**src/rtl/npu_pkg.sv**
```systemverilog
// Shared NPU constants: array operation encodings and feeder FSM states.
package npu_pkg;

   localparam int unsigned OP_WIDTH = 3;

   typedef enum logic [OP_WIDTH-1:0] {
      OP_NOP = 3'd0,
      OP_CLR = 3'd1,
      OP_MAC = 3'd2
   } op_e;

   typedef enum logic [2:0] {
      ST_IDLE   = 3'd0,
      ST_CLEAR  = 3'd1,
      ST_STREAM = 3'd2,
      ST_DRAIN  = 3'd3,
      ST_DONE   = 3'd4
   } state_e;

endpackage

```
**src/rtl/skew_line.sv**
```systemverilog
// Fixed-depth delay line for one array lane; dout is the last register of the chain.
module skew_line #(
   parameter int unsigned WIDTH = 8,
   parameter int unsigned DEPTH = 1
) (
   input  logic             clk,
   input  logic             reset,
   input  logic [WIDTH-1:0] din,
   output logic [WIDTH-1:0] dout
);

   logic [DEPTH*WIDTH-1:0] pipe_q;

   if (DEPTH == 1) begin : g_single
      always_ff @(posedge clk) begin
         if (reset) pipe_q <= '0;
         else       pipe_q <= din;
      end
   end else begin : g_chain
      always_ff @(posedge clk) begin
         if (reset) pipe_q <= '0;
         else       pipe_q <= {pipe_q[(DEPTH-1)*WIDTH-1:0], din};
      end
   end

   assign dout = pipe_q[DEPTH*WIDTH-1 -: WIDTH];

endmodule

```
**src/rtl/systolic_feeder.sv**
```systemverilog
// Streams k_len activation/weight vector pairs into a systolic array with per-lane skew.
// Optional macro FEEDER_STALL_CNT_EN enables the saturating stall_cycles counter.
module systolic_feeder
   import npu_pkg::*;
#(
   parameter int unsigned ARRAY_N   = 16,
   parameter int unsigned ARRAY_M   = 16,
   parameter int unsigned ACT_WIDTH = 8,
   parameter int unsigned WGT_WIDTH = 8,
   parameter int unsigned K_WIDTH   = 16
) (
   input  logic                         clk,
   input  logic                         reset,
   input  logic                         start,
   input  logic [K_WIDTH-1:0]           k_len,
   input  logic                         in_valid,
   output logic                         in_ready,
   input  logic [ARRAY_N*ACT_WIDTH-1:0] act_vec_in,
   input  logic [ARRAY_M*WGT_WIDTH-1:0] wgt_vec_in,
   output logic [ARRAY_N*ACT_WIDTH-1:0] act_data_set_out,
   output logic [ARRAY_M*WGT_WIDTH-1:0] wgt_data_set_out,
   output logic [2:0]                   operation_signal_out,
   output logic                         busy,
   output logic                         done,
   output logic [31:0]                  stall_cycles
);

   localparam int unsigned DRAIN_CYCLES = ARRAY_N + ARRAY_M - 1;
   localparam int unsigned DRAIN_W      = $clog2(DRAIN_CYCLES + 1);

   state_e               state_q, state_d;
   logic [K_WIDTH-1:0]   k_len_q, k_len_d;
   logic [K_WIDTH-1:0]   acc_q, acc_d;
   logic [DRAIN_W-1:0]   drain_q, drain_d;
   logic                 in_ready_d, busy_d, done_d;
   logic [2:0]           op_d;
   logic                 xfer_c;
   logic [ARRAY_N*ACT_WIDTH-1:0] act_push_c;
   logic [ARRAY_M*WGT_WIDTH-1:0] wgt_push_c;

   assign xfer_c = in_valid & in_ready;

   // Non-transfer cycles push zero lanes so bubbles add nothing to the MAC.
   assign act_push_c = xfer_c ? act_vec_in : '0;
   assign wgt_push_c = xfer_c ? wgt_vec_in : '0;

   always_ff @(posedge clk) begin
      if (reset) begin
         state_q              <= ST_IDLE;
         k_len_q              <= '0;
         acc_q                <= '0;
         drain_q              <= '0;
         in_ready             <= 1'b0;
         busy                 <= 1'b0;
         done                 <= 1'b0;
         operation_signal_out <= OP_NOP;
      end else begin
         state_q              <= state_d;
         k_len_q              <= k_len_d;
         acc_q                <= acc_d;
         drain_q              <= drain_d;
         in_ready             <= in_ready_d;
         busy                 <= busy_d;
         done                 <= done_d;
         operation_signal_out <= op_d;
      end
   end

   // Next state, plus registered outputs decoded from the next state.
   always_comb begin
      state_d    = state_q;
      k_len_d    = k_len_q;
      acc_d      = acc_q;
      drain_d    = drain_q;
      op_d       = OP_NOP;
      busy_d     = 1'b0;
      done_d     = 1'b0;
      in_ready_d = 1'b0;

      unique case (state_q)
         ST_IDLE: begin
            if (start) begin
               k_len_d = k_len;
               acc_d   = '0;
               state_d = ST_CLEAR;
            end
         end
         ST_CLEAR: state_d = (k_len_q == '0) ? ST_DONE : ST_STREAM;
         ST_STREAM: begin
            if (xfer_c) begin
               acc_d = acc_q + K_WIDTH'(1);
               if (acc_d == k_len_q) begin
                  state_d = ST_DRAIN;
                  drain_d = '0;
               end
            end
         end
         ST_DRAIN: begin
            drain_d = drain_q + DRAIN_W'(1);
            if (drain_q == DRAIN_W'(DRAIN_CYCLES - 1)) state_d = ST_DONE;
         end
         ST_DONE: state_d = ST_IDLE;
         default: state_d = ST_IDLE;
      endcase

      busy_d     = (state_d != ST_IDLE);
      done_d     = (state_d == ST_DONE);
      in_ready_d = (state_d == ST_STREAM) && (acc_d < k_len_d);
      if (state_d == ST_CLEAR) op_d = OP_CLR;
      else if (state_d == ST_STREAM || state_d == ST_DRAIN) op_d = OP_MAC;
   end

   for (genvar n = 0; n < ARRAY_N; n++) begin : g_act
      skew_line #(.WIDTH(ACT_WIDTH), .DEPTH(n + 1)) u_skew (
         .clk  (clk),
         .reset(reset),
         .din  (act_push_c[n*ACT_WIDTH +: ACT_WIDTH]),
         .dout (act_data_set_out[n*ACT_WIDTH +: ACT_WIDTH])
      );
   end

   for (genvar m = 0; m < ARRAY_M; m++) begin : g_wgt
      skew_line #(.WIDTH(WGT_WIDTH), .DEPTH(m + 1)) u_skew (
         .clk  (clk),
         .reset(reset),
         .din  (wgt_push_c[m*WGT_WIDTH +: WGT_WIDTH]),
         .dout (wgt_data_set_out[m*WGT_WIDTH +: WGT_WIDTH])
      );
   end

`ifdef FEEDER_STALL_CNT_EN
   // Counts STREAM cycles where the feeder was ready but upstream had nothing.
   always_ff @(posedge clk) begin
      if (reset) begin
         stall_cycles <= '0;
      end else if (state_q == ST_IDLE && start) begin
         stall_cycles <= '0;
      end else if (state_q == ST_STREAM && in_ready && !in_valid && stall_cycles != '1) begin
         stall_cycles <= stall_cycles + 32'd1;
      end
   end
`else
   assign stall_cycles = '0;
`endif

endmodule

```
**config.mk**
```make
export PLATFORM = asap7
export DESIGN_NAME = systolic_feeder
export DESIGN_NICKNAME = d
export VERILOG_FILES = /design/src/rtl/npu_pkg.sv /design/src/rtl/skew_line.sv /design/src/rtl/systolic_feeder.sv
export SDC_FILE = /design/constraint.sdc
export NUM_CORES = 2
export LEC_CHECK = 0
export BUFFER_PORTS_ARGS = -buffer_cell BUFx2_ASAP7_75t_R
export CORE_MARGIN = 1
export CORE_UTILIZATION = 40
export CORNER = BC
export CTS_BUF_LIST = BUFx8_ASAP7_75t_R
export CTS_CLUSTER_SIZE = 12
export DETAILED_ROUTE_END_ITERATION = 8
export GPL_TIMING_DRIVEN = 0
export HOLD_SLACK_MARGIN = 5.0
export MAX_ROUTING_LAYER = M5
export PLACE_DENSITY = 0.61
export SLEW_MARGIN = 20
export SYNTH_ARGS = -nofsm -noshare
export SYNTH_HDL_FRONTEND = slang
export SYNTH_SLANG_ARGS = --single-unit
```
**constraint.sdc**
```tcl
# times in ps, capacitances in fF
create_clock -name clk -period 680 [get_ports clk]
set_input_delay 68 -clock clk [delete_from_list [all_inputs] [get_ports clk]]
set_output_delay 68 -clock clk [all_outputs]
set_load 3 [all_outputs]
```
**asap7_excerpts/config.mk**
```make
# Some lines of asap7/config.mk
# The design's config.mk overrides what is set with ?=.
export DONT_USE_CELLS          = *x1p*_ASAP7* *xp*_ASAP7*
export DONT_USE_CELLS          += SDF* ICG*
export IO_PLACER_H             ?= M4
export IO_PLACER_V             ?= M5
export MIN_ROUTING_LAYER       ?= M2
export MIN_CLK_ROUTING_LAYER   ?= M4
export MAX_ROUTING_LAYER       ?= M7
```
**asap7_excerpts/tech.lef**
```lef
# Some lines of asap7/lef/asap7_tech_1x_201209.lef
LAYER M2
  TYPE ROUTING ;
  DIRECTION HORIZONTAL ;
  WIDTH 0.018 ;
  PITCH 0.045 0.036 ;
END M2
LAYER M3
  TYPE ROUTING ;
  DIRECTION VERTICAL ;
  PITCH 0.036 ;
  WIDTH 0.018 ;
END M3
LAYER M4
  TYPE ROUTING ;
  DIRECTION HORIZONTAL ;
  PITCH 0.048 ;
  WIDTH 0.024 ;
END M4
LAYER M5
  TYPE ROUTING ;
  DIRECTION VERTICAL ;
  PITCH 0.048 ;
  WIDTH 0.024 ;
END M5
LAYER M6
  TYPE ROUTING ;
  DIRECTION HORIZONTAL ;
  PITCH 0.064 ;
  WIDTH 0.032 ;
END M6
LAYER M7
  TYPE ROUTING ;
  DIRECTION VERTICAL ;
  PITCH 0.064 ;
  WIDTH 0.032 ;
  TYPE ROUTING ;
  DIRECTION VERTICAL ;
END M7
# Some lines of asap7/lef/asap7sc7p5t_28_R_1x_220121a.lef
SITE asap7sc7p5t
  CLASS CORE ;
  SIZE 0.054 BY 0.270 ;
END asap7sc7p5t
```
**asap7_excerpts/setRC.tcl**
```tcl
# Some lines of asap7/setRC.tcl
# kohm/um and fF/um, for estimates until the routed wires are extracted.
set_layer_rc -layer M2 -resistance 4.62311E-02 -capacitance 1.84542E-01
set_layer_rc -layer M3 -resistance 3.63251E-02 -capacitance 1.53955E-01
set_layer_rc -layer M4 -resistance 2.03083E-02 -capacitance 1.89434E-01
set_layer_rc -layer M5 -resistance 1.93005E-02 -capacitance 1.71593E-01
set_layer_rc -layer M6 -resistance 1.18619E-02 -capacitance 1.76146E-01
set_layer_rc -layer M7 -resistance 1.25311E-02 -capacitance 1.47030E-01
set_wire_rc -signal -resistance 3.23151E-02 -capacitance 1.73323E-01
set_wire_rc -clock -resistance 5.13971E-02 -capacitance 1.44549E-01
```
**asap7_excerpts/cells.lib**
```liberty
/* Parts of the Liberty data used for synthesis and timing (excerpt, values as in the source). It
   holds, for a selection of cell families, the type with the most total area after synthesis. Some
   cells of the worst setup path after layout are included. Delay tables are given for some arcs of
   that path. Further tables are examples, with their first few index points only. Units and nominal
   conditions, the same in each file, are given once. Other cells, attributes and tables are
   omitted. */
/* asap7/lib/NLDM/asap7sc7p5t_INVBUF_RVT_FF_nldm_220122.lib.gz */
library (asap7sc7p5t_INVBUF_RVT_FF_nldm_211120) {
  delay_model : table_lookup;
  capacitive_load_unit (1,ff);
  leakage_power_unit : "1pW";
  time_unit : "1ps";
  voltage_unit : "1V";
  nom_temperature : 0;
  nom_voltage : 0.77;
  operating_conditions (PVT_0P77V_0C) {
    process : 1;
    temperature : 0;
    voltage : 0.77;
  }
  cell (BUFx2_ASAP7_75t_R) {
    area : 0.0729;
    leakage_power () {
      value : 86.9786;
    }
    pin (Y) {
      direction : output;
      function : "A";
    }
    pin (A) {
      direction : input;
      capacitance : 0.577042;
    }
  }
}
/* asap7/lib/NLDM/asap7sc7p5t_SIMPLE_RVT_FF_nldm_211120.lib.gz */
library (asap7sc7p5t_SIMPLE_RVT_FF_nldm_250407) {
  lu_table_template (delay_template_7x7) {
    variable_1 : input_net_transition;
    variable_2 : total_output_net_capacitance;
  }
  power_lut_template (power_template_7x7) {
    variable_1 : input_transition_time;
    variable_2 : total_output_net_capacitance;
  }
  cell (AND3x1_ASAP7_75t_R) {
    area : 0.08748;
    cell_leakage_power : 64.4823;
    leakage_power () {
      value : 64.4823;
    }
    pin (Y) {
      direction : output;
      function : "(A * B * C)";
    }
    pin (A) {
      direction : input;
      capacitance : 0.653322;
    }
    pin (B) {
      direction : input;
      capacitance : 0.612447;
    }
    pin (C) {
      direction : input;
      capacitance : 0.645417;
    }
  }
  cell (AND4x1_ASAP7_75t_R) {
    area : 0.10206;
    pin (Y) {
      direction : output;
      function : "(A * B * C * D)";
      timing () {
        related_pin : "C";
        timing_sense : positive_unate;
        timing_type : combinational;
        cell_rise (delay_template_7x7) {
          index_1 ("5, 10, 20, 40, 80, 160, 320");
          index_2 ("0.72, 1.44, 2.88, 5.76, 11.52, 23.04, 46.08");
          values ( \
            "21.228, 24.1138, 28.9572, 37.3467, 52.886, 83.1932, 143.601", \
            "21.9798, 24.868, 29.7015, 38.0986, 53.6316, 83.9564, 144.355", \
            "23.4164, 26.2972, 31.1271, 39.5331, 55.0666, 85.3881, 145.799", \
            "25.615, 28.5882, 33.5261, 42.048, 57.6613, 87.979, 148.364", \
            "29.1102, 32.1489, 37.1619, 45.7675, 61.5482, 92.0354, 152.426", \
            "34.3787, 37.5717, 42.7477, 51.4943, 67.2519, 97.8454, 158.496", \
            "41.9928, 45.6135, 51.1884, 60.309, 76.4172, 107.058, 167.746" \
          );
        }
      }
    }
    pin (A) {
      direction : input;
      capacitance : 0.65759;
    }
    pin (B) {
      direction : input;
      capacitance : 0.613859;
    }
    pin (C) {
      direction : input;
      capacitance : 0.612111;
    }
    pin (D) {
      direction : input;
      capacitance : 0.630056;
    }
  }
  cell (NOR2x1_ASAP7_75t_R) {
    area : 0.08748;
    cell_leakage_power : 45.8729;
    leakage_power () {
      value : 45.8729;
    }
    pin (Y) {
      direction : output;
      function : "(!A * !B)";
      internal_power () {
        related_pin : "B";
        rise_power (power_template_7x7) {
          index_1 ("5, 10");
          index_2 ("0.72, 1.44");
          values ( \
            "0.582777, 0.596245", \
            "0.567803, 0.578972" \
          );
        }
      }
    }
    pin (A) {
      direction : input;
      capacitance : 1.08944;
    }
    pin (B) {
      direction : input;
      capacitance : 1.10419;
    }
  }
  cell (OR4x1_ASAP7_75t_R) {
    area : 0.10206;
    pin (Y) {
      direction : output;
      function : "(A) + (B) + (C) + (D)";
      timing () {
        related_pin : "B";
        timing_sense : positive_unate;
        timing_type : combinational;
        cell_fall (delay_template_7x7) {
          index_1 ("5, 10, 20, 40, 80, 160, 320");
          index_2 ("0.72, 1.44, 2.88, 5.76, 11.52, 23.04, 46.08");
          values ( \
            "23.7375, 26.6206, 31.3224, 39.2383, 53.3601, 80.29, 133.599", \
            "24.6858, 27.5613, 32.2623, 40.1823, 54.3012, 81.2437, 134.549", \
            "26.8262, 29.6945, 34.3977, 42.3257, 56.4516, 83.3903, 136.705", \
            "30.6761, 33.656, 38.4304, 46.4657, 60.6175, 87.5741, 140.866", \
            "36.7553, 39.7957, 44.6894, 52.8877, 67.3359, 94.4555, 147.783", \
            "47.0093, 50.2154, 55.2873, 63.6032, 78.1147, 105.36, 159.013", \
            "63.9752, 67.4709, 72.9623, 81.5975, 96.3486, 123.581, 177.147" \
          );
        }
      }
    }
    pin (A) {
      direction : input;
      capacitance : 0.65693;
    }
    pin (B) {
      direction : input;
      capacitance : 0.613645;
    }
    pin (C) {
      direction : input;
      capacitance : 0.612334;
    }
    pin (D) {
      direction : input;
      capacitance : 0.630443;
    }
  }
}
/* asap7/lib/NLDM/asap7sc7p5t_SEQ_RVT_FF_nldm_220123.lib */
library (asap7sc7p5t_SEQ_RVT_FF_nldm_220123) {
  power_lut_template (passive_power_template_7x1) {
    variable_1 : input_transition_time;
  }
  cell (DFFHQNx1_ASAP7_75t_R) {
    area : 0.2916;
    leakage_power () {
      value : 150.698;
    }
    pin (QN) {
      direction : output;
      function : "IQN";
    }
    pin (CLK) {
      direction : input;
      capacitance : 0.52201;
      internal_power () {
        when : "(!D * !QN)";
        fall_power (passive_power_template_7x1) {
          index_1 ("5, 10");
          values ( \
            "0.729938, 0.724046" \
          );
        }
      }
    }
    pin (D) {
      direction : input;
      capacitance : 0.62135;
    }
    ff (IQN,IQNN) {
      clocked_on : "CLK";
      next_state : "!D";
    }
  }
}
```
# ---- Word-level counts from Yosys, hierarchy flattened
# Index checks and enable logic that the tools add are counted.
dict set report op_classes {
  magnitude_cmp 1
  mux 16
  eq_ne 11
  addsub 2
  n_bitwise 2
  reduce_logical 9
}
# op n
set ops {}
lappend ops {{$mux 16} 4}
lappend ops {{$pmux 16 s2} 1}
lappend ops {{$add 16x1->16 const B} 1}
lappend ops {{$eq 16x16->1} 1}
lappend ops {{$logic_not 16->1} 1}
lappend ops {{$lt 16x16->1} 1}
lappend ops {{$mux 3} 5}
lappend ops {{$eq 3x2->1 const B} 4}
lappend ops {{$pmux 3 s4} 1}
lappend ops {{$mux 5} 2}
lappend ops {{$pmux 5 s2} 1}
lappend ops {{$eq 3x1->1 const B} 2}
lappend ops {{$add 5x1->5 const B} 1}
lappend ops {{$eq 5x5->1 const B} 1}
lappend ops {{$ne 2x2->1 const B} 2}
lappend ops {{$reduce_or 2->1} 2}
lappend ops {{$eq 3x3->1 const B} 1}
lappend ops {{$logic_not 3->1} 1}
lappend ops {{$reduce_and 3->1} 1}
lappend ops {{$reduce_bool 3->1} 1}
lappend ops {{$mux 2} 1}
lappend ops {{$reduce_bool 2->1} 1}
lappend ops {{$and 1x1->1} 1}
lappend ops {{$logic_and 1x1->1} 1}
lappend ops {{3 further kinds} 3}
dict set report word_totals {
  out_inout_bits 294
  ff_bits 2221
  inputBits 276
  elab_cells 112
}

# ---- Logic depth before layout (Yosys ltp)
dict set report depth {
  word_depth 9
  depth_mapped 11
  ltp_nobuf 9
}

# ---- Hierarchy
# From an unflattened synthesis, not the netlist that was laid out.
dict set report hier_totals {
  cells_unflattened 5813
  area_unflattened_um2 1056.933
}
# mod area_per_inst_um2 cells_per_inst seq_area_each_um2 n_inst
set modules_own_cells {}
lappend modules_own_cells {{skew_line (g_act[15].u_skew ...)} 58.539 287 37.325 2}
lappend modules_own_cells {{skew_line (g_act[14].u_skew ...)} 53.902 270 34.992 2}
lappend modules_own_cells {{skew_line (g_act[13].u_skew ...)} 49.266 253 32.659 2}
lappend modules_own_cells {{skew_line (g_act[12].u_skew ...)} 44.629 236 30.326 2}
lappend modules_own_cells {{skew_line (g_act[10].u_skew ...)} 41.393 202 25.661 2}
lappend modules_own_cells {{skew_line (g_act[11].u_skew ...)} 39.993 219 27.994 2}
lappend modules_own_cells {{skew_line (g_act[9].u_skew ...)} 37.514 185 23.328 2}
lappend modules_own_cells {systolic_feeder 74.416 713 12.830 1}
lappend modules_own_cells {{skew_line (g_act[8].u_skew ...)} 33.607 168 20.995 2}
lappend modules_own_cells {{skew_line (g_act[7].u_skew ...)} 28.970 151 18.662 2}
lappend modules_own_cells {{skew_line (g_act[6].u_skew ...)} 24.334 134 16.330 2}
lappend modules_own_cells {{skew_line (g_act[5].u_skew ...)} 22.847 118 13.997 2}
lappend modules_own_cells {{skew_line (g_act[4].u_skew ...)} 18.852 101 11.664 2}
lappend modules_own_cells {{skew_line (g_act[3].u_skew ...)} 14.974 84 9.331 2}
lappend modules_own_cells {{+3 rows} - - - -}

# ---- Least setup slack after synthesis
# No wires, ideal clock.
dict set report synth_timing {
  path_kind {register to register}
  from {register acc_q[4]}
  to {register in_ready}
  path_stages_with_launch 11
  setup_time_ps 15.2
  t_required_ps 664.8
  path_slack_ps 387.7
  synth_period_minus_slack_ps 292.3
  n_path_buf 1
  arrival_ps 277.1
  cell_sequence {DFFHQNx1 -> BUFx6f -> OR4x2 -> OR3x2 -> OR4x2 -> XOR2x2 -> AOI221x1 -> AND4x2 -> AOI211x1 -> AND3x1 -> AND3x2}
}
dict set report synth_via {
  elab_chain_len 7
  word_cells_on_any_way 11
  classes_between {1 x add/sub; 1 x order compare; 2 x eq/ne; 6 x mux; 1 x reduce/logical}
}
# item line
set synth_lines {}
lappend synth_lines {{start: declaration} systolic_feeder.sv:33} ;# logic [K_WIDTH-1:0] acc_q, acc_d;
lappend synth_lines {{start signal: assignment} systolic_feeder.sv:51} ;# acc_q <= '0;
lappend synth_lines {{start signal: assignment} systolic_feeder.sv:60} ;# acc_q <= acc_d;
lappend synth_lines {{parallel branches: the longest is 6 deep, another holds $add 16x1->16} -}
lappend synth_lines {{$logic_and 1x1->1 (*)} systolic_feeder.sv:108} ;# in_ready_d = (state_d == ST_STREAM) && (acc_d < k_len_d);
lappend synth_lines {{end signal: assignment} systolic_feeder.sv:62} ;# in_ready <= in_ready_d;
lappend synth_lines {{end: declaration} systolic_feeder.sv:17} ;# output logic in_ready,
# Mark *: on every way between the ends.
# A chain may end at the register's enable or synchronous reset.

# ---- Worst setup path after layout
dict set report layout_timing {
  from {register acc_q[1]}
  to {register in_ready}
}
# The elaborated chain is that of the path after synthesis.

# ---- The excerpt's cells in the synthesized netlist
# cell_type n total_area_um2
set synth_cell_usage {}
lappend synth_cell_usage {DFFHQNx1 2220 647.352}
lappend synth_cell_usage {NOR2x1 1962 171.636}
lappend synth_cell_usage {BUFx2 553 40.314}
lappend synth_cell_usage {AND3x1 270 23.620}
lappend synth_cell_usage {AND4x1 7 0.714}
lappend synth_cell_usage {OR4x1 7 0.714}
lappend synth_cell_usage {{other types (39)} 496 36.260}
lappend synth_cell_usage {{all cells} 5515 920.610}

# ---- Slew, load and delay along the final worst setup path
# Extracted parasitics: loads include the wires, and delays are computed at the effective capacitance, not at the whole load.
dict set report layout_launch {
  path_kind {register to register}
  launch_clock_arrival_ps 88.2
}
# cell_type pins edge_in_out input_wire_delay_ps input_slew_ps load_fF cell_delay_ps out_arrival_ps
set layout_arcs {}
lappend layout_arcs {DFFHQNx1 {CLK to QN} {rise to fall} 0.0 12.0 0.82 34.7 122.9}
lappend layout_arcs {BUFx3 {A to Y} {fall to fall} 0.1 13.2 8.08 20.6 143.6}
lappend layout_arcs {OR4x1 {B to Y} {fall to fall} 0.9 17.8 3.01 34.0 178.6}
lappend layout_arcs {BUFx3 {A to Y} {fall to fall} 0.5 22.3 9.70 24.3 203.4}
lappend layout_arcs {OR3x1 {C to Y} {fall to fall} 1.4 21.4 3.04 29.6 234.4}
lappend layout_arcs {XNOR2x2 {A to Y} {fall to rise} 0.2 20.8 0.72 22.9 257.5}
lappend layout_arcs {AND4x1 {C to Y} {rise to rise} 0.1 6.9 0.89 22.1 279.7}
lappend layout_arcs {AND5x1 {D to Y} {rise to rise} 0.1 11.3 1.02 30.7 310.6}
lappend layout_arcs {AND4x2 {C to Y} {rise to rise} 0.1 13.8 3.08 30.8 341.5}
lappend layout_arcs {AOI211x1 {B to Y} {rise to fall} 0.5 17.4 3.29 16.6 358.5}
lappend layout_arcs {AND3x1 {B to Y} {fall to fall} 0.2 39.8 1.36 20.5 379.3}
lappend layout_arcs {AND3x2 {A to Y} {fall to fall} 0.2 10.0 0.66 12.5 392.0}
dict set report layout_capture {
  arrival_ps 392.1
  t_required_ps 758.3
  path_slack_ps 366.2
}

==> flow_summary.yaml <==
outcome:
  outcome: "finished clean"
clock_tree:
  cts_setup_buffers: 0
  numCtsBuffers: 234
  cts.path.max_buffers: 3
  tritoncts: "done"
  clk_latency_ps: 90
  htreeDepth: 4
  path_clk_slew_ps: 12
  clockRootBuffer: "BUFx8"
  cts.sinks: 2220
synthesis:
  synth_cells: 5515
  async_flop_share_pct: 0
  synth_comb_area_leader: "simple AND/OR/NAND/NOR gates"
  synth_most_common_cell: "DFFHQNx1"
  synth_top_cell_by_area: "DFFHQNx1"
  yosysSeqAreaShare_pct: 70.3
  synth_common_cells: "2220 x DFFHQNx1, 1962 x NOR2x1, 553 x BUFx2, 283 x INVx1, 270 x AND3x1"
  yosys-top-cells-area: "DFFHQNx1 70%, NOR2x1 19%, BUFx2 4.4%"
  ys_ff_latch: 2220
  synth-compound-area-share_pct: 1.07
  syn_area_um2: 921
  syn_area_per_cell_um2: 0.167
  netlist.area_leader.share_pct: 70.3
  synthXorXnorAreaFrac_pct: 0.453
  ys.flop_type: "DFFHQNx1"
  synth_cell_types: 45
  synthSimpleGateAreaFrac_pct: 22.3
  yosysWarningCount: 1
  synth_adder_area_share_pct: 0.0285
drt:
  wl_per_cell_um: 1.83
  viasPerCell: 5.68
  drcViolationCount: 0
  routed_wl_mm: 14.3
  vias: 44400
  ant_nets: 0
  drt_iter0_drc: 865
  first_pass_iters: 4
placed_design:
  dp.cells: 6526
  place.port_buffers: 536
  pre_cts_slack_ps: 363
  post_dp_cell_area_um2: 974
  gp_congestion: 0.587
  place_hpwl_mm: 10.1
critical_path:
  arrival_ps: 392
  crit_required_ps: 758
  path_class: "register to register"
  cp-end-kind: "register"
  r2r_start: "acc_q[1]$_SDFF_PP0_"
  r2r_cells: 11
  crit_start: "acc_q[1]$_SDFF_PP0_"
  r2r_setup_slack_ps: 366
  timing.rr.end: "in_ready$_SDFF_PP0_"
  endpoint: "in_ready$_SDFF_PP0_"
  crit_path_start_kind: "register"
  critical_path.max_fanout: 10
timing:
  slew_viol_final: 0
  fin_ws_ps: 366
  max_freq_mhz: 3190
  setup_viol: 0
  period_needed_ps: 314
  final.setup.tns_ps: 0
  hold_viol: 0
  finClkSkew_ps: 8.86
  slew_headroom_pct: 71.7
  tightestPinTransition_ps: 90.7
  rsz0062_at_grt: "false"
  hold_ws_ps: 21.7
  period_share_pct: 46.1
power_and_ir_drop:
  ir_drop_uv: 3170
  power_mw: 9.06
  p_leak_nw: 613
  p_per_area_mw_per_mm2: 8260
global_routing:
  grt_pass1_wl_mm: 22.0
  grt_pass1_vias: 43700
  overflow: 0
  track_usage_pct: 9.04
  grt_max_degree: 18
job:
  max_cap_violations: 0
final_layout:
  final_nets: 7459
  regArea_um2: 647
  drive_gt1_share_pct: 32.6
  synthToLayoutAreaGrowth_pct: 19.1
  final_cells: 7812
  utilization_pct: 47.9
  diodes: 0
  final_area_mm2: 0.00110
  num-fill-cells: 9826
  multi_input_area_um2: 219
hold_path:
  holdCritPathClass: "primary input to register"
floorplan:
  die_w_um: 50.0
  boundaryPins: 570
  core_mm2: 0.00229
  start_util_pct: 40.2
  die_area_mm2: 0.00250
  chipHeight_um: 50.0
  rows: 177
==> kinds of logic after synthesis <==
logic type / after synthesis
AO/OA/AOI/OAI: 86
flip-flops: 2220
other: 1
buffers and inverters: 846
AND/OR/NAND/NOR: 2334
adder cells (fa/ha/maj): 2
XOR/XNOR: 26
==> layout by cell type, fill, tap and decap left out, types with 9 or more instances in the layout <==
cell	netlist	final
INVx3	0	12
DFFHQNx1	2220	2220
BUFx2	553	1953
OA21x2	19	19
AND3x1	270	270
INVx1	283	369
AND2x2	28	28
AO21x1	27	27
AOI21x1	12	12
OAI21x1	9	9
INVx2	0	17
XNOR2x2	19	19
TIELOx1	1	33
NOR2x1	1962	1962
BUFx8	0	293
OR3x1	19	19
NAND2x1	12	12
==> critical path, stage by stage (launching register included) <==
cell,delay [ps]
DFFHQNx1,35
BUFx3,21
OR4x1,34
BUFx3,24
OR3x1,30
XNOR2x2,23
AND4x1,22
AND5x1,31
AND4x2,31
AOI211x1,17
AND3x1,21
AND3x2,13
==> how the worst min path moves through the flow <==
stage	start	end	slack, ps	cells past startpoint
6_report	k_len[10]	k_len_q[10]$_SDFF_PP0_	22	3
5_1_grt	act_vec_in[118]	g_act[14].u_skew.pipe_q[6]$_SDFF_PP0_	11	5
4_1_cts	act_vec_in[4]	g_act[0].u_skew.dout[4]$_SDFF_PP0_	5	5
3_5_place_dp	g_act[1].u_skew.pipe_q[0]$_SDFF_PP0_	g_act[1].u_skew.pipe_q[8]$_SDFF_PP0_	31	1
3_3_place_gp	g_act[1].u_skew.pipe_q[0]$_SDFF_PP0_	g_act[1].u_skew.pipe_q[8]$_SDFF_PP0_	31	1
2_1_floorplan	g_act[1].u_skew.pipe_q[0]$_SDFF_PP0_	g_act[1].u_skew.pipe_q[8]$_SDFF_PP0_	30	1
==> routing by layer <==
layer	vias to the layer above	track usage, %	wire length (um)
M4	685	2.23	930
M1	19700	-	-
M6	0	-	0
M7	-	-	0
M3	1398	14.5	6930
M2	22600	14.7	5620
M5	0	2.59	828
==> repair_timing <==
action | in CTS | in global routing
endpoints found under the hold margin | 270 | 0
resized for setup | 0 | 0
hold buffers | 864 | 0
==> registers in the layout, indices dropped and copies added (netlist names) <==
signal,count
g_act.u_skew.pipe_q,1080
g_wgt.u_skew.pipe_q,1080
acc_q,16
k_len_q,16
g_act.u_skew.dout,8
g_wgt.u_skew.dout,8
drain_q,5
operation_signal_out,2
state_q,2
busy,1
done,1
in_ready,1
==> final cells by class <==
type	count	area share [%]
clock buffers	293	4.68
flip-flops and latches	2220	59.0
repair buffers	1400	9.31
inverters	283	1.13
multi-input cells	2448	20.0
well taps	443	1.18
plain buffers	563	3.77
tie cells	33	0.132
clock inverters	129	0.741
==> power breakdown <==
part	total (mW)	switching, mW	internal [mW]
clock network	3.69	1.70	2.00
logic	0.387	0.221	0.165
registers	4.98	0.0120	4.97
total	9.06	1.93	7.13
Note: power is estimated with default switching activity, not from simulation.
